## config.mk

```make
export PLATFORM = ihp-sg13g2
export DESIGN_NAME = hazard_stall_ctrl
export DESIGN_NICKNAME = d
export VERILOG_FILES = /design/src/rtl/hazard_stall_ctrl.sv
export SDC_FILE = /design/constraint.sdc
export NUM_CORES = 1
export LEC_CHECK = 0
export BUFFER_PORTS_ARGS = -buffer_cell sg13g2_buf_4
export CORE_AREA = 35 35 98 101
export CTS_CLUSTER_DIAMETER = 60
export DETAILED_ROUTE_END_ITERATION = 10
export DIE_AREA = 0 0 133 136
export PLACE_DENSITY = 0.75
export SETUP_SLACK_MARGIN = 0.1
export SYNTH_ARGS = -nofsm -noshare
export SYNTH_HDL_FRONTEND = slang
export SYNTH_SLANG_ARGS = --single-unit
```

## constraint.sdc

```tcl
create_clock -name clk -period 3.21 [get_ports clk]
set_clock_uncertainty 0.1 [all_clocks]
set_input_delay 0.1605 -clock clk [delete_from_list [all_inputs] [get_ports clk]]
set_output_delay 0.1605 -clock clk [all_outputs]
set_load 0.1 [all_outputs]
```

## src/rtl/hazard_stall_ctrl.sv

```systemverilog
// Stall/bubble control for the IF/ID and ID/EX pipeline registers.
// Tracks EX/MEM producers (dest, Tnew) and the mult/div busy counter.
//
// Ports:
//   clk, reset            rising-edge clock, synchronous active-high reset
//   ID_rs_i, ID_rt_i      source registers of the instruction in ID
//   ID_TuseRs_i/Rt_i      cycles until each source is consumed (3 = unused)
//   ID_RegAddr_i          destination of the ID instruction (0 = none)
//   ID_Tnew_i             cycles after EX entry until result is forwardable
//   ID_MDStart_i          ID instruction starts a mult/div
//   ID_MDIsDiv_i          start is a div (else mult)
//   ID_MDUse_i            ID instruction touches HI/LO
//   PC_en_o, IFtoID_en_o  freeze PC and IF/ID while stalled
//   IDtoEX_clr_o          load a bubble into ID/EX while stalled
//   Stall_o               stall indicator
//   MD_busy_o             mult/div unit busy
module hazard_stall_ctrl #(
    parameter int MULT_CYC = 5,
    parameter int DIV_CYC  = 10,
    parameter int CNT_W    = 4
) (
    input  logic       clk,
    input  logic       reset,
    input  logic [4:0] ID_rs_i,
    input  logic [4:0] ID_rt_i,
    input  logic [1:0] ID_TuseRs_i,
    input  logic [1:0] ID_TuseRt_i,
    input  logic [4:0] ID_RegAddr_i,
    input  logic [1:0] ID_Tnew_i,
    input  logic       ID_MDStart_i,
    input  logic       ID_MDIsDiv_i,
    input  logic       ID_MDUse_i,
    output logic       PC_en_o,
    output logic       IFtoID_en_o,
    output logic       IDtoEX_clr_o,
    output logic       Stall_o,
    output logic       MD_busy_o
);

    logic [4:0]       ex_addr;
    logic [1:0]       ex_tnew;
    logic [4:0]       mem_addr;
    logic [1:0]       mem_tnew;
    logic [CNT_W-1:0] md_cnt;

    logic hz_rs;
    logic hz_rt;
    logic hz_md;

    // A source stalls when a producer still needs more cycles than the
    // consumer can wait; $0 never carries a dependency.
    always_comb begin
        hz_rs = (ID_rs_i != 5'd0) &&
                ((ID_rs_i == ex_addr  && ID_TuseRs_i < ex_tnew) ||
                 (ID_rs_i == mem_addr && ID_TuseRs_i < mem_tnew));
        hz_rt = (ID_rt_i != 5'd0) &&
                ((ID_rt_i == ex_addr  && ID_TuseRt_i < ex_tnew) ||
                 (ID_rt_i == mem_addr && ID_TuseRt_i < mem_tnew));
        hz_md = ID_MDUse_i & MD_busy_o;
    end

    assign MD_busy_o    = (md_cnt != '0);
    assign Stall_o      = hz_rs | hz_rt | hz_md;
    assign PC_en_o      = ~Stall_o;
    assign IFtoID_en_o  = ~Stall_o;
    assign IDtoEX_clr_o = Stall_o;

    // Shadow of the EX/MEM producers; a stall sends a bubble into EX.
    always_ff @(posedge clk) begin
        if (reset) begin
            ex_addr  <= 5'd0;
            ex_tnew  <= 2'd0;
            mem_addr <= 5'd0;
            mem_tnew <= 2'd0;
        end else begin
            mem_addr <= ex_addr;
            mem_tnew <= (ex_tnew == 2'd0) ? 2'd0 : ex_tnew - 2'd1;
            if (Stall_o) begin
                ex_addr <= 5'd0;
                ex_tnew <= 2'd0;
            end else begin
                ex_addr <= ID_RegAddr_i;
                ex_tnew <= ID_Tnew_i;
            end
        end
    end

    // A start only loads the counter on the cycle it actually issues.
    always_ff @(posedge clk) begin
        if (reset) begin
            md_cnt <= '0;
        end else if (ID_MDStart_i && !Stall_o) begin
            md_cnt <= ID_MDIsDiv_i ? CNT_W'(DIV_CYC) : CNT_W'(MULT_CYC);
        end else if (md_cnt != '0) begin
            md_cnt <= md_cnt - 1'b1;
        end
    end

endmodule

```

## ihp-sg13g2_excerpts/config.mk

```make
# Excerpt of ihp-sg13g2/config.mk
# The design's config.mk overrides what is set with ?=.
export DONT_USE_CELLS += \
sg13g2_lgcp_1 \
sg13g2_sighold \
sg13g2_slgcp_1 \
sg13g2_dfrbp_2
export MIN_ROUTING_LAYER    ?= Metal2
export MAX_ROUTING_LAYER    ?= Metal5
```

## ihp-sg13g2_excerpts/tech.lef

```lef
# Excerpt of ihp-sg13g2/lef/sg13g2_tech.lef
LAYER Metal1
  TYPE ROUTING ;
  DIRECTION HORIZONTAL ;
  PITCH 0.42 ;
  WIDTH 0.16 ;
END Metal1
LAYER Metal2
  TYPE ROUTING ;
  DIRECTION VERTICAL ;
  PITCH 0.48 ;
  WIDTH 0.20 ;
END Metal2
LAYER Metal3
  TYPE ROUTING ;
  DIRECTION HORIZONTAL ;
  PITCH 0.42 ;
  WIDTH 0.20 ;
END Metal3
LAYER Metal4
  TYPE ROUTING ;
  DIRECTION VERTICAL ;
  PITCH 0.48 ;
  WIDTH 0.20 ;
END Metal4
LAYER Metal5
  TYPE ROUTING ;
  DIRECTION HORIZONTAL ;
  PITCH 0.42 ;
  WIDTH 0.20 ;
END Metal5
# Excerpt of ihp-sg13g2/lef/sg13g2_stdcell.lef
SITE CoreSite
  CLASS CORE ;
  SIZE 0.48 BY 3.78 ;
END CoreSite
```

## ihp-sg13g2_excerpts/setRC.tcl

```tcl
# Excerpt of ihp-sg13g2/setRC.tcl
# kohm/um and pF/um, for estimates until the routed wires are extracted.
set_layer_rc -layer Metal2 -resistance 2.53519E-03 -capacitance 1.69121E-04
set_layer_rc -layer Metal3 -resistance 1.54329E-03 -capacitance 1.82832E-04
set_layer_rc -layer Metal4 -resistance 6.31424E-04 -capacitance 1.66454E-04
set_layer_rc -layer Metal5 -resistance 6.84051E-04 -capacitance 8.57431E-05
set_wire_rc -signal -resistance 2.07259E-03 -capacitance 1.73072E-04
set_wire_rc -clock -resistance 2.48603E-03 -capacitance 1.44812E-04
```

## ihp-sg13g2_excerpts/cells.lib

```liberty
/* An excerpt, not the whole library; the values are those that the flow read. Cells: for some kinds
   of gate, the type with the most total area after synthesis of the first run. It also covers part
   of the worst setup path after synthesis of the first run. Delay tables are given for some arcs of
   that path. Where several tables fit an arc's edges, the slowest sets its delay; tables that set
   no delay on this path are left out. The other tables are samples, cut to their first index
   points. Everything else is left out. */
/* ihp-sg13g2/lib/sg13g2_stdcell_typ_1p20V_25C.lib */
library (sg13g2_stdcell_typ_1p20V_25C) {
  delay_model : table_lookup;
  capacitive_load_unit (1,pf);
  leakage_power_unit : "1pW";
  time_unit : "1ns";
  voltage_unit : "1V";
  nom_temperature : 25;
  nom_voltage : 1.2;
  operating_conditions (sg13g2_stdcell_typ_1p20V_25C) {
    process : 1;
    temperature : 25;
    voltage : 1.2;
  }
  power_lut_template (POWER_7x7ds1) {
    variable_1 : input_transition_time;
    variable_2 : total_output_net_capacitance;
  }
  lu_table_template (TIMING_DELAY_7x7ds1) {
    variable_1 : input_net_transition;
    variable_2 : total_output_net_capacitance;
  }
  power_lut_template (passive_POWER_7x1ds1) {
    variable_1 : input_transition_time;
  }
  cell (sg13g2_buf_1) {
    area : 7.2576;
    pin (X) {
      direction : "output";
      function : "A";
      timing () {
        related_pin : "A";
        timing_sense : positive_unate;
        timing_type : combinational;
        cell_rise (TIMING_DELAY_7x7ds1) {
          index_1 ("0.0186, 0.0966, 0.174, 0.3294, 0.6408, 1.263, 2.5074");
          index_2 ("0.001, 0.0234, 0.039, 0.0648, 0.108, 0.18, 0.3");
          values ( \
            "0.0497009, 0.115315, 0.158891, 0.230819, 0.350969, 0.551218, 0.884669", \
            "0.0829743, 0.149228, 0.192875, 0.26469, 0.385024, 0.585176, 0.91895", \
            "0.103788, 0.170779, 0.214343, 0.286279, 0.406452, 0.606907, 0.940268", \
            "0.132908, 0.202704, 0.246186, 0.317797, 0.437829, 0.63809, 0.971759", \
            "0.172056, 0.249008, 0.292117, 0.363637, 0.483223, 0.683356, 1.01661", \
            "0.224761, 0.315172, 0.358203, 0.429152, 0.5489, 0.747993, 1.08054", \
            "0.295565, 0.406667, 0.45348, 0.525325, 0.64542, 0.845755, 1.1786" \
          );
        }
      }
    }
    pin (A) {
      direction : "input";
      capacitance : 0.00226339;
      rise_capacitance : 0.00229273;
      fall_capacitance : 0.00223405;
    }
  }
  cell (sg13g2_dfrbpq_1) {
    area : 48.9888;
    cell_leakage_power : 510.516;
    pin (Q) {
      direction : "output";
      function : "IQ";
    }
    pin (CLK) {
      direction : "input";
      capacitance : 0.00276968;
      rise_capacitance : 0.00296935;
      fall_capacitance : 0.00253673;
      internal_power () {
        rise_power (passive_POWER_7x1ds1) {
          index_1 ("0.0186, 0.0966");
          values ( \
            "0.0110468, 0.0106605" \
          );
        }
      }
    }
    pin (D) {
      direction : "input";
      capacitance : 0.00141962;
      rise_capacitance : 0.00140953;
      fall_capacitance : 0.00142972;
    }
    pin (RESET_B) {
      direction : "input";
      capacitance : 0.00508666;
      rise_capacitance : 0.00509659;
      fall_capacitance : 0.00507838;
    }
    ff (IQ,IQN) {
      clear : "RESET_B'";
      clocked_on : "CLK";
      next_state : "D";
    }
  }
  cell (sg13g2_inv_1) {
    area : 5.4432;
    pin (Y) {
      direction : "output";
      function : "!(A)";
      timing () {
        related_pin : "A";
        timing_sense : negative_unate;
        timing_type : combinational;
        cell_rise (TIMING_DELAY_7x7ds1) {
          index_1 ("0.0186, 0.0966, 0.174, 0.3294, 0.6408, 1.263, 2.5074");
          index_2 ("0.001, 0.0234, 0.039, 0.0648, 0.108, 0.18, 0.3");
          values ( \
            "0.0205647, 0.0848969, 0.128137, 0.199515, 0.318905, 0.518173, 0.849492", \
            "0.0398334, 0.127379, 0.172342, 0.243951, 0.363448, 0.563548, 0.894211", \
            "0.0494593, 0.16103, 0.211237, 0.285953, 0.405855, 0.604919, 0.93662", \
            "0.06145, 0.213087, 0.276414, 0.363301, 0.491278, 0.693125, 1.02497", \
            "0.0755205, 0.288689, 0.374069, 0.487653, 0.64212, 0.86334, 1.20383", \
            "0.0904964, 0.386189, 0.508826, 0.663145, 0.869187, 1.1435, 1.52963", \
            "0.103076, 0.507299, 0.680755, 0.904929, 1.19043, 1.56201, 2.05537" \
          );
        }
      }
    }
    pin (A) {
      direction : "input";
      capacitance : 0.00286745;
      rise_capacitance : 0.0029192;
      fall_capacitance : 0.00281571;
    }
  }
  cell (sg13g2_mux2_1) {
    area : 18.144;
    cell_leakage_power : 246.339;
    pin (X) {
      direction : "output";
      function : "(!S*A0)+(S*A1)";
    }
    pin (A0) {
      direction : "input";
      capacitance : 0.00278055;
      rise_capacitance : 0.00282301;
      fall_capacitance : 0.00273808;
    }
    pin (A1) {
      direction : "input";
      capacitance : 0.00288461;
      rise_capacitance : 0.0029269;
      fall_capacitance : 0.00284232;
    }
    pin (S) {
      direction : "input";
      capacitance : 0.00505031;
      rise_capacitance : 0.00509659;
      fall_capacitance : 0.00500403;
    }
  }
  cell (sg13g2_nor2b_1) {
    area : 9.072;
    cell_leakage_power : 130.258;
    pin (Y) {
      direction : "output";
      function : "!(A+!B_N)";
    }
    pin (A) {
      direction : "input";
      capacitance : 0.00292348;
      rise_capacitance : 0.00299738;
      fall_capacitance : 0.00284958;
    }
    pin (B_N) {
      direction : "input";
      capacitance : 0.00226593;
      rise_capacitance : 0.00229613;
      fall_capacitance : 0.00223574;
    }
  }
  cell (sg13g2_o21ai_1) {
    area : 9.072;
    pin (Y) {
      direction : "output";
      function : "!((A1+A2)*B1)";
      timing () {
        related_pin : "B1";
        timing_sense : negative_unate;
        timing_type : combinational;
        when : "(!A1 * A2)";
        cell_fall (TIMING_DELAY_7x7ds1) {
          index_1 ("0.0186, 0.0966, 0.174, 0.3294, 0.6408, 1.263, 2.5074");
          index_2 ("0.001, 0.0234, 0.039, 0.0648, 0.108, 0.18, 0.3");
          values ( \
            "0.0305325, 0.125421, 0.189685, 0.295857, 0.473533, 0.769475, 1.2627", \
            "0.0513187, 0.164905, 0.230136, 0.336448, 0.514298, 0.81075, 1.30396", \
            "0.0623565, 0.198658, 0.268314, 0.376429, 0.554242, 0.850408, 1.34397", \
            "0.0764785, 0.250706, 0.332275, 0.450627, 0.633447, 0.929889, 1.42266", \
            "0.0946925, 0.325776, 0.429484, 0.57201, 0.778373, 1.08925, 1.58432", \
            "0.116567, 0.429012, 0.565673, 0.750947, 1.00547, 1.36629, 1.89842", \
            "0.139551, 0.558188, 0.747135, 0.995308, 1.33004, 1.78661, 2.42144" \
          );
        }
      }
    }
    pin (A1) {
      direction : "input";
      capacitance : 0.00337155;
      rise_capacitance : 0.00346418;
      fall_capacitance : 0.00327892;
    }
    pin (A2) {
      direction : "input";
      capacitance : 0.0033406;
      rise_capacitance : 0.00352754;
      fall_capacitance : 0.00315366;
    }
    pin (B1) {
      direction : "input";
      capacitance : 0.00320963;
      rise_capacitance : 0.00329962;
      fall_capacitance : 0.00311964;
    }
  }
  cell (sg13g2_xor2_1) {
    area : 14.5152;
    cell_leakage_power : 184.817;
    pin (X) {
      direction : "output";
      function : "(A^B)";
      internal_power () {
        related_pin : "B";
        rise_power (POWER_7x7ds1) {
          index_1 ("0.0186, 0.0966");
          index_2 ("0.001, 0.0234, 0.039");
          values ( \
            "0.00742155, 0.00698425, 0.00675817", \
            "0.00669373, 0.00663575, 0.00648968" \
          );
        }
      }
    }
    pin (A) {
      direction : "input";
      capacitance : 0.00574527;
      rise_capacitance : 0.00581365;
      fall_capacitance : 0.00567688;
    }
    pin (B) {
      direction : "input";
      capacitance : 0.00513561;
      rise_capacitance : 0.00521677;
      fall_capacitance : 0.00505445;
    }
  }
}
```

* Use of the excerpt's cells after synthesis of the first run
** Cells by type
- dfrbpq_1 :: count 18, area 881.8 µm²
- xor2_1 :: count 15, area 217.7 µm²
- nor2b_1 :: count 11, area 99.8 µm²
- mux2_1 :: count 4, area 72.6 µm²
- inv_1 :: count 9, area 49.0 µm²
- o21ai_1 :: count 3, area 27.2 µm²
- buf_1 :: count 3, area 21.8 µm²
- types not in the excerpt (16) :: count 51, area 531.5 µm²
- all cells :: count 114, area 1901.4 µm²

* Slew, load and delay along the worst setup path after synthesis of the first run
OpenSTA, ideal clock, no wires.
** Start of the path
- Path kind :: register -> output
- Clock arrival at the launching flip-flop :: 0.0000 ns
** Arcs
- dfrbpq_1 :: timing arc CLK -> Q, transitions rise -> fall, slew at the input 0.0000 ns, load 0.0178 pF, arc delay 0.1865 ns
- nor3_2 :: timing arc A -> Y, transitions fall -> rise, slew at the input 0.0628 ns, load 0.0086 pF, arc delay 0.1181 ns
- and2_2 :: timing arc B -> X, transitions rise -> rise, slew at the input 0.0924 ns, load 0.0119 pF, arc delay 0.1369 ns
- inv_1 :: timing arc A -> Y, transitions rise -> fall, slew at the input 0.0440 ns, load 0.1029 pF, arc delay 0.2638 ns
- nand2_1 :: timing arc B -> Y, transitions fall -> rise, slew at the input 0.3132 ns, load 0.0033 pF, arc delay 0.0960 ns
- o21ai_1 :: timing arc B1 -> Y, transitions rise -> fall, slew at the input 0.0760 ns, load 0.0130 pF, arc delay 0.1042 ns
- or2_2 :: timing arc B -> X, transitions fall -> fall, slew at the input 0.0977 ns, load 0.1050 pF, arc delay 0.2966 ns
- inv_1 :: timing arc A -> Y, transitions fall -> rise, slew at the input 0.1812 ns, load 0.1023 pF, arc delay 0.3939 ns
- buf_1 :: timing arc A -> X, transitions rise -> rise, slew at the input 0.4226 ns, load 0.1000 pF, arc delay 0.4292 ns
** At the end point
- Arrival :: 2.0252 ns
- Data required time :: 2.9495 ns
- Slack :: 0.9243 ns

==> results of run 1 <==
==> layout make-up <==
class                           instances  area, um2
Fill cell                             191       1219
Multi-Input combinational cell         83      941.7
Sequential cell                        18      881.8
Timing Repair Buffer                   36      524.4
Tie cell                               18      130.6
Inverter                                9      48.99
Clock buffer                            5      45.36
Clock inverter                          2      10.89
==> timing repair <==
| action | in CTS | in global routing |
|---|---|---|
| setup buffers | 0 | 0 |
| setup endpoints to repair | 0 | 0 |
| hold buffers | 0 | 5 |
| hold endpoints to repair | 0 | 5 |
==> where the power goes <==
group / switching (mW) / internal [mW]
combinational: 0.137 / 0.0893
clock: 0.0473 / 0.0328
sequential: 0.0175 / 0.339
total: 0.201 / 0.461
==> cell usage in the layout (no fill, tap or decap) <==
cell type      netlist  final
a221oi_1             3      3
a22oi_1              3      3
and2_1               7      7
and2_2               1      1
buf_1                3      1
buf_2                0      5
buf_4                0     30
dfrbpq_1            18     18
dlygate4sd3_1        0      5
inv_1                9     11
mux2_1               4      4
nand2_1              4      4
nand2b_1             8      8
nand4_1              2      2
nor2_1               2      2
nor2b_1             11     11
nor3_1               6      6
nor3_2               3      3
nor4_1               4      4
nor4_2               1      1
o21ai_1              3      3
or2_1                3      3
or2_2                1      1
tiehi                1     18
xnor2_1              2      2
xor2_1              15     15
==> registers in the layout, summed over array words and instances, names as in the netlist <==
| name | cells |
|---|---|
| ex_addr | 5 |
| mem_addr | 5 |
| md_cnt | 4 |
| ex_tnew | 2 |
| mem_tnew | 2 |
==> cell families (layout without fill, tap and decap cells) <==
| family | after synthesis | after routing |
|---|---|---|
| AND/OR/NAND/NOR | 53 | 53 |
| flip-flops | 18 | 18 |
| XOR/XNOR | 17 | 17 |
| buffers and inverters | 12 | 52 |
| AO/OA/AOI/OAI | 9 | 9 |
| multiplexers | 4 | 4 |
| other | 1 | 18 |
==> per-layer routing <==
layer / vias up / GRT usage, % / wire length, um
Metal3: 12 / 5.472 / 1868
Metal4: 0 / 0.1014 / 65
Metal2: 345 / 7.987 / 2219
Metal1: 487 / - / -
Metal5: - / 0 / 0
==> metrics by stage <==
| stage | power (mW) | utilization [%] |
|---|---|---|
| 2_1_floorplan | 0.5181 | - |
| 5_1_grt | 0.6917 | 67.94 |
| 3_5_place_dp | 0.5842 | 64.31 |
| 3_3_place_gp | 0.5803 | 64.31 |
| 6_report | 0.6629 | 67.94 |
| 4_1_cts | 0.6628 | 65.79 |
==> how the worst min path moves through the flow <==
stage / startpoint / to / slack [ns] / cells past startpoint
finish: ID_RegAddr_i[1] / ex_addr[1] / 0.02 / 2
global route: ID_RegAddr_i[4] / ex_addr[4] / 0.002 / 2
CTS: ID_RegAddr_i[0] / ex_addr[0] / 0.003 / 2
detailed placement: ex_tnew[0] / mem_tnew[0] / 0.19 / 1
global placement: ex_tnew[0] / mem_tnew[0] / 0.19 / 1
floorplan: ID_RegAddr_i[0] / ex_addr[0] / 0.15 / 1
==> worst max-delay path, cell delays in order (launching register included) <==
cell	delay (ns)
dfrbpq_1	0.22
xor2_1	0.12
nor4_1	0.23
a22oi_1	0.14
o21ai_1	0.21
or2_2	0.16
inv_1	0.05
buf_4	0.14
==> flow_summary_export.csv, run 1 <==
group,metric,value,unit
cts,postCtsResizedCells,0,
logic_synthesis,synth-simple-area-share,27.29,%
logic_synthesis,yosys-top-cells-area,"dfrbpq_1 (46%), xor2_1 (11%), nor2b_1 (5.2%), mux2_1 (3.8%), nand2b_1 (3.8%)",
sta,drv_fanout,0,
cts,clkSinkCount,18,
grt,grt_max_degree,9,
die,coreArea,3803,um2
cells_and_area,final_area,2584,um2
sta,slew_headroom,91.62,%
placed_design,hpwl,3600,um
logic_synthesis,synth_common_cells,"dfrbpq_1 (18), xor2_1 (15), nor2b_1 (11), inv_1 (9), nand2b_1 (8)",
pwr,p_per_area,256.6,nW/um2
cells_and_area,antenna_cells,0,
placed_design,place_congestion,0.4928,
detailed_routing,drc,0,
logic_synthesis,synthMuxAreaShare,3.817,%
detailed_routing,wl,4154,um
grt,grt_pass1_vias,955,
logic_synthesis,synth_comb_area_leader,"simple AND/OR/NAND/NOR gates",
worst_setup_path,setup.worst_path.end,"PC_en_o",
sta,rsz0062_at_grt,"false",
run_status,status,"completed",
sta,drv_slew,0,
die,fp-row-count,16,
worst_setup_path,criticalPathCategory,"flop to primary output",
cts,cts_tree,"built",
worst_setup_path,cp-startpoint,"ex_addr[2]",
cells_and_area,nNetsFinal,197,
detailed_routing,drtPass1Iterations,4,
detailed_routing,ant_nets,0,
logic_synthesis,netlist.area_leader.share,46.38,%
pwr,vdd_drop_max,0.002082,V
worst_setup_path,regToRegEndpoint,"md_cnt[2]",
detailed_routing,drt_iter0_drc,21,
sta,setup_viol,0,
worst_setup_path,cp_max_fo,3,
pwr,power_leakage,93.51,nW
die,ios,31,
worst_setup_path,rr_startpoint,"ex_addr[2]",
grt,overflow,0,
cts,clock_path_buffers,2,
placed_design,post-place-ws,1.683,ns
sta,worst_pin_slew,0.2100,ns
sta,final.setup.worst_slack,1.509,ns
worst_setup_path,endpoint_kind,"primary output",
logic_synthesis,synth_seq_cells,18,
logic_synthesis,synthesis.area,1901,um2
logic_synthesis,synth.largest_area_cell,"dfrbpq_1",
placed_design,dpl.cell_count,159,
grt,grt_use_total,3.315,%
worst_setup_path,rr_worst_depth,6,
logic_synthesis,synthFlopType,"dfrbpq_1",
sta,period_share,53.00,%
die,tap_cells,0,
sta,setup_tns,0,ns
die,dieArea,18090,um2
logic_synthesis,postSynthCellCount,114,
logic_synthesis,synth.distinct_cells,23,
cts,clock_latency,0.19,ns
worst_setup_path,critPathArrivalTime,1.44,ns
grt,antenna_found_initial,0,
logic_synthesis,ys_seq_area_share,46.38,%
detailed_routing,vias,844,
detailed_routing,vias_per_cell,4.936,
cts,clk_pin_slew,0.05,ns
die,die_w,133,um
worst_setup_path,cp-start-kind,"flop",
worst_setup_path,required,2.95,ns
cells_and_area,drive_gt1_share,23.98,%
cells_and_area,stdcell_count,171,
logic_synthesis,synth_compound_area_share,5.433,%
die,start_util,50.00,%
logic_synthesis,synth-xor-area-share,12.98,%
logic_synthesis,yosys.cell_count.top_type,"dfrbpq_1",
sta,max_freq,0.5878,GHz
cts,cts-root-buf,"buf_2",
grt,grt_first_pass_wirelength,6336,um
sta,finalHoldViolCount,0,
cts,cts-buffers-inserted,5,
placed_design,placed_cell_area,2446,um2
hold_path,hold_class,"primary input to flop",
sta,whs,0.01931,ns
placed_design,numPortBuffers,30,
sta,fin_crit,1.701,ns
logic_synthesis,synth_area_per_cell,16.68,um2
cts,htreeDepth,2,
logic_synthesis,yosysWarningCount,1,
detailed_routing,wl_per_cell,24.29,um
cells_and_area,area_delta_synth_final,35.88,%
worst_setup_path,reg2reg_slack,1.82,ns
job,cap_violations,0,
die,die_h,136,um
No activity file was read; power rests on OpenSTA's default activity.
==> run 2: changes to the inputs <==
--- a/config.mk
+++ b/config.mk
@@ -6,11 +6,11 @@
 export NUM_CORES = 1
 export LEC_CHECK = 0
 export BUFFER_PORTS_ARGS = -buffer_cell sg13g2_buf_4
-export CORE_AREA = 35 35 98 101
+export CORE_MARGIN = 35
+export CORE_UTILIZATION = 48
 export CTS_CLUSTER_DIAMETER = 60
 export DETAILED_ROUTE_END_ITERATION = 10
-export DIE_AREA = 0 0 133 136
-export PLACE_DENSITY = 0.75
+export PLACE_DENSITY = 0.77
 export SETUP_SLACK_MARGIN = 0.1
 export SYNTH_ARGS = -nofsm -noshare
 export SYNTH_HDL_FRONTEND = slang
==> constraint.sdc (replaced) <==
create_clock -name clk -period 1.5 [get_ports clk]
set_clock_uncertainty 0.1 [all_clocks]
set_input_delay 0.075 -clock clk [delete_from_list [all_inputs] [get_ports clk]]
set_output_delay 0.075 -clock clk [all_outputs]
set_load 0.1 [all_outputs]
==> flow_summary_export.csv, run 2 (same netlist as run 1, synthesis figures left out) <==
group,metric,value,unit
cells_and_area,fillers,152,
sta,finalHoldViolCount,0,
detailed_routing,ant_nets,0,
worst_setup_path,crit_buf_inv,2,
placed_design,numPortBuffers,30,
cts,clock_path_buffers,2,
worst_setup_path,required,1.32,ns
grt,grt_pass1_vias,999,
detailed_routing,wl_per_cell,24.65,um
sta,drv_slew,0,
job,cap_violations,0,
die,tap_cells,0,
sta,worst_pin_slew,0.1573,ns
cells_and_area,post-route-util,78.12,%
placed_design,post-place-ws,0.1271,ns
cells_and_area,drive_gt1_share,27.07,%
detailed_routing,drtPass1Iterations,4,
cts,cts_tree,"built",
cts,clock_latency,0.19,ns
worst_setup_path,cp_max_fo,3,
detailed_routing,wl,4461,um
detailed_routing,vias,939,
placed_design,place_congestion,0.4826,
worst_setup_path,critPathArrivalTime,1.26,ns
sta,fin_crit,1.432,ns
cts,cts-buffers-inserted,5,
pwr,vdd_drop_max,0.004825,V
pwr,p_per_area,559.5,nW/um2
cts,htreeDepth,2,
sta,final.setup.worst_slack,0.06829,ns
sta,setup_viol,0,
grt,overflow,0,
cells_and_area,final_common_cell,"buf_4",
worst_setup_path,endpoint_kind,"primary output",
worst_setup_path,cp_slowest_stage_delay,0.22,ns
cts,clkSinkCount,18,
die,coreArea,3565,um2
run_status,status,"completed",
sta,period_share,95.45,%
die,dieArea,17670,um2
grt,grt_use_total,3.477,%
hold_path,hold_class,"primary input to flop",
cells_and_area,layout_common_cells,"buf_4 (26), tiehi (18), xor2_1 (15), dfrbpq_1 (15), nor2b_1 (11)",
worst_setup_path,critical-path-top-delay-family,"simple AND/OR/NAND/NOR gates",
grt,antenna_found_initial,0,
sta,max_freq,0.6985,GHz
detailed_routing,drt_iter0_drc,44,
detailed_routing,drc,0,
worst_setup_path,crit_chain,"xor2_1 -> nor4_2 -> a22oi_1 -> o21ai_1 -> or2_2 -> inv_8 -> buf_8",
die,fp-row-count,15,
cts,clk_pin_slew,0.06,ns
sta,whs,0.03811,ns
pwr,power_leakage,70.54,nW
cells_and_area,nNetsFinal,207,
placed_design,hpwl,3638,um
grt,grt_max_degree,9,
grt,grt_first_pass_wirelength,6638,um
die,start_util,53.33,%
worst_setup_path,cp-start-kind,"flop",
worst_setup_path,cpMaxStageDelayCell,"dfrbpq_2",
worst_setup_path,criticalPathCategory,"flop to primary output",
detailed_routing,vias_per_cell,5.188,
cells_and_area,antenna_cells,0,
cells_and_area,final_area,2785,um2
die,ios,31,
die,die_w,132.9,um
sta,drv_fanout,0,
cells_and_area,largestRegisters,"ex_addr x5, mem_addr x5, md_cnt x4",
die,die_h,132.9,um
placed_design,placed_cell_area,2471,um2
sta,rsz0062_at_grt,"true",
cts,cts-root-buf,"buf_2",
sta,slew_headroom,93.73,%
cells_and_area,area_delta_synth_final,46.47,%
## run 2: repair_timing
action / in CTS / in global routing
endpoints found under the setup margin: 4 / 15
hold endpoints to repair: 7 / 0
setup buffers: 4 / 4
hold buffers: 7 / 0
resized for setup: 7 / 1
gates cloned: 0 / 0
pin swaps: 6 / 5
## run 2: final timing paths
check	start	end	slack [ns]	depth (start not counted)
worst max-delay path	ex_addr[3]	IFtoID_en_o	0.07	7
worst min-delay path	ID_MDIsDiv_i	md_cnt[0]	0.04	3
worst max register to register	md_cnt[0]	md_cnt[3]	0.12	9
worst min register to register	ex_tnew[0]	mem_tnew[0]	0.20	1
## run 2: metal layers
layer	vias to the layer above	wire, um	track usage (%)
Metal5	-	5	0
Metal4	2	61	0
Metal3	18	2004	5.479
Metal2	410	2390	8.768
Metal1	509	-	-
## run 2: metrics by stage
step	std cells	power, mW	setup TNS, ns
finish	181	1.558	0
global route	181	1.609	-0.03997
CTS	177	1.522	0
detailed placement	159	1.285	0
global placement	159	1.272	0
floorplan	131	1.177	0
## run 2: worst reg2reg max path: cells and delay by family, from the launching register on
kind | cells | stage delay [ns]
compound gates | 1 | 0.07
buf+inv | 3 | 0.25
flops | 1 | 0.23
mux | 1 | 0.15
simple gates | 4 | 0.47
## run 2: cell type report
class,count,area (um2),share of cell area [%]
sequential,18,887.2,31.86
inverter,9,74.39,2.671
clock inverter,2,10.89,0.3909
clock buffer,5,45.36,1.629
timing repair buffer,46,684.0,24.56
tie,18,130.6,4.691
multi-input combinational,83,952.6,34.20
## run 2: report_power, final
part           internal, mW  switching, mW
clock                0.0702          0.108
combinational         0.273          0.343
sequential            0.728         0.0364
==> run 3: changes to the inputs <==
--- a/config.mk
+++ b/config.mk
@@ -6,6 +6,7 @@
 export NUM_CORES = 1
 export LEC_CHECK = 0
 export BUFFER_PORTS_ARGS = -buffer_cell sg13g2_buf_4
+export CAP_MARGIN = 20
 export CORE_MARGIN = 35
 export CORE_UTILIZATION = 48
 export CTS_CLUSTER_DIAMETER = 60
==> constraint.sdc (replaced) <==
create_clock -name clk -period 1.5 [get_ports clk]
set_clock_uncertainty 0.1 [all_clocks]
set_input_delay 0.15 -clock clk [delete_from_list [all_inputs] [get_ports clk]]
set_output_delay 0.15 -clock clk [all_outputs]
set_load 0.1 [all_outputs]
==> flow_summary_export.csv, run 3 (same netlist as run 1, synthesis figures left out) <==
group,metric,value,unit
run_status,status,"finished, violations left",
run_status,violations,"setup timing",
cells_and_area,antenna_cells,0,
pwr,power_leakage,74.43,nW
grt,grt_use_total,3.281,%
grt,grt_first_pass_wirelength,6249,um
cells_and_area,layout_common_cells,"buf_4 (26), tiehi (18), xor2_1 (15)",
sta,setup_tns,-0.06684,ns
cells_and_area,largestRegisters,"ex_addr x5, mem_addr x5, md_cnt x4",
sta,setup_viol,4,
sta,slew_headroom,91.88,%
placed_design,hpwl,3527,um
worst_setup_path,cp_max_fo,5,
worst_setup_path,setup.worst_path.end,"IFtoID_en_o",
placed_design,numPortBuffers,30,
worst_setup_path,cp-start-kind,"flop",
hold_path,hold_class,"primary input to flop",
worst_setup_path,critPathArrivalTime,1.27,ns
detailed_routing,wl_metal3,1914,um
placed_design,placed_cell_area,2488,um2
sta,max_freq,0.6577,GHz
cts,clk_pin_slew,0.05,ns
detailed_routing,vias_per_cell,5.133,
worst_setup_path,regToRegEndpoint,"md_cnt[2]",
grt,grt_pass1_vias,933,
detailed_routing,wl,4289,um
pwr,vdd_drop_max,0.006248,V
sta,drv_slew,0,
worst_setup_path,rr_startpoint,"ex_addr[4]",
cells_and_area,multi_input_area,941.7,um2
die,ios,31,
cts,cts-buffers-inserted,5,
cts,htreeDepth,2,
die,coreArea,3565,um2
cells_and_area,drive_gt1_share,28.33,%
cells_and_area,final_area,2725,um2
sta,finalHoldViolCount,0,
die,fp-row-count,15,
die,start_util,53.33,%
detailed_routing,vias,924,
detailed_routing,metal2_length,2267,um
cells_and_area,area_delta_synth_final,43.32,%
worst_setup_path,criticalPathCategory,"flop to primary output",
worst_setup_path,endpoint_kind,"primary output",
die,tap_cells,0,
worst_setup_path,cp-startpoint,"ex_addr[4]",
sta,rsz0062_at_grt,"true",
die,die_h,132.9,um
cells_and_area,final_common_cell,"buf_4",
die,dieArea,17670,um2
sta,fin_crit,1.520,ns
cts,clock_latency,0.19,ns
sta,drv_fanout,0,
die,die_w,132.9,um
cts,cts_tree,"built",
placed_design,place_congestion,0.4821,
placed_design,post-place-ws,0.1217,ns
sta,final.setup.worst_slack,-0.02035,ns
grt,antenna_found_initial,0,
grt,grt_max_degree,9,
detailed_routing,top_layer,"Metal4",
detailed_routing,ant_nets,0,
pwr,p_total,1.535,mW
cells_and_area,fillers,147,
job,cap_violations,0,
cts,clkSinkCount,18,
cells_and_area,register_area,894.5,um2
worst_setup_path,rr_worst_depth,10,
detailed_routing,drt_iter0_drc,37,
worst_setup_path,required,1.25,ns
detailed_routing,metal4_length,107,um
sta,worst_pin_slew,0.2036,ns
cts,clock_path_buffers,2,
cts,cts-root-buf,"buf_2",
worst_setup_path,reg2reg_slack,0.04,ns
pwr,p_per_area,563.2,nW/um2
detailed_routing,wl_per_cell,23.83,um
sta,period_share,101.4,%
grt,overflow,0,
detailed_routing,drtPass1Iterations,4,
detailed_routing,drc,0,
cells_and_area,nNetsFinal,205,
## run 3: cell count changes in the layout (fill, tap and decap cells not counted), sizes merged
cell / previous run / this run
buf: 44 / 45
dlygate4sd3: 7 / 5
## run 3: repair_timing
item	4_1_cts	5_1_grt
endpoints found under the setup margin	4	15
pin swaps	15	8
setup buffers	5	1
hold endpoints to repair	0	5
gates resized for setup	10	1
hold buffers	0	5
## run 3: critical path, stage by stage (launching register included)
cell	delay, ns
dfrbpq_2	0.22
or2_1	0.11
a221oi_1	0.17
a22oi_1	0.12
o21ai_1	0.13
or2_2	0.18
inv_8	0.04
buf_8	0.10
## run 3: where the power goes
group | internal, mW | switching [mW]
Clock | 0.0776 | 0.109
Combinational | 0.253 | 0.325
Sequential | 0.733 | 0.0373
Total | 1.06 | 0.471
## run 3: area by class of cell
| cell class | instances | area share, % |
|---|---|---|
| multi-input cells | 83 | 34.55 |
| flip-flops and latches | 18 | 32.82 |
| repair buffers | 44 | 22.77 |
| tie cells | 18 | 4.794 |
| inverters | 9 | 2.730 |
| clock buffers | 6 | 1.931 |
| clock inverters | 2 | 0.3995 |
## run 3: metrics by stage
| stage | std cells | utilization [%] | hold slack [ns] |
|---|---|---|---|
| floorplan | 131 | - | 0.1365 |
| global placement | 161 | 69.77 | 0.1857 |
| detailed placement | 161 | 69.77 | 0.1886 |
| CTS | 174 | 73.89 | 0.005727 |
| global route | 180 | 76.44 | -0.008876 |
| finish | 180 | 76.44 | 0.01091 |
## run 3: per-layer routing
| layer | vias up | global-route usage, % |
|---|---|---|
| Metal1 | 504 | - |
| Metal2 | 394 | 8.062 |
| Metal3 | 26 | 5.339 |
| Metal4 | 0 | 0 |
| Metal5 | - | 0 |
## run 3: how the worst min path moves through the flow
stage	endpoint	startpoint	cells after the start	slack, ns
global placement	mem_tnew[0]	ex_tnew[0]	1	0.19
floorplan	ex_addr[2]	ID_RegAddr_i[2]	1	0.14
detailed placement	mem_tnew[0]	ex_tnew[0]	1	0.19
global route	ex_tnew[1]	ID_Tnew_i[1]	2	-0.009
finish	ex_tnew[1]	ID_Tnew_i[1]	2	0.01
CTS	ex_addr[1]	ID_RegAddr_i[1]	2	0.006
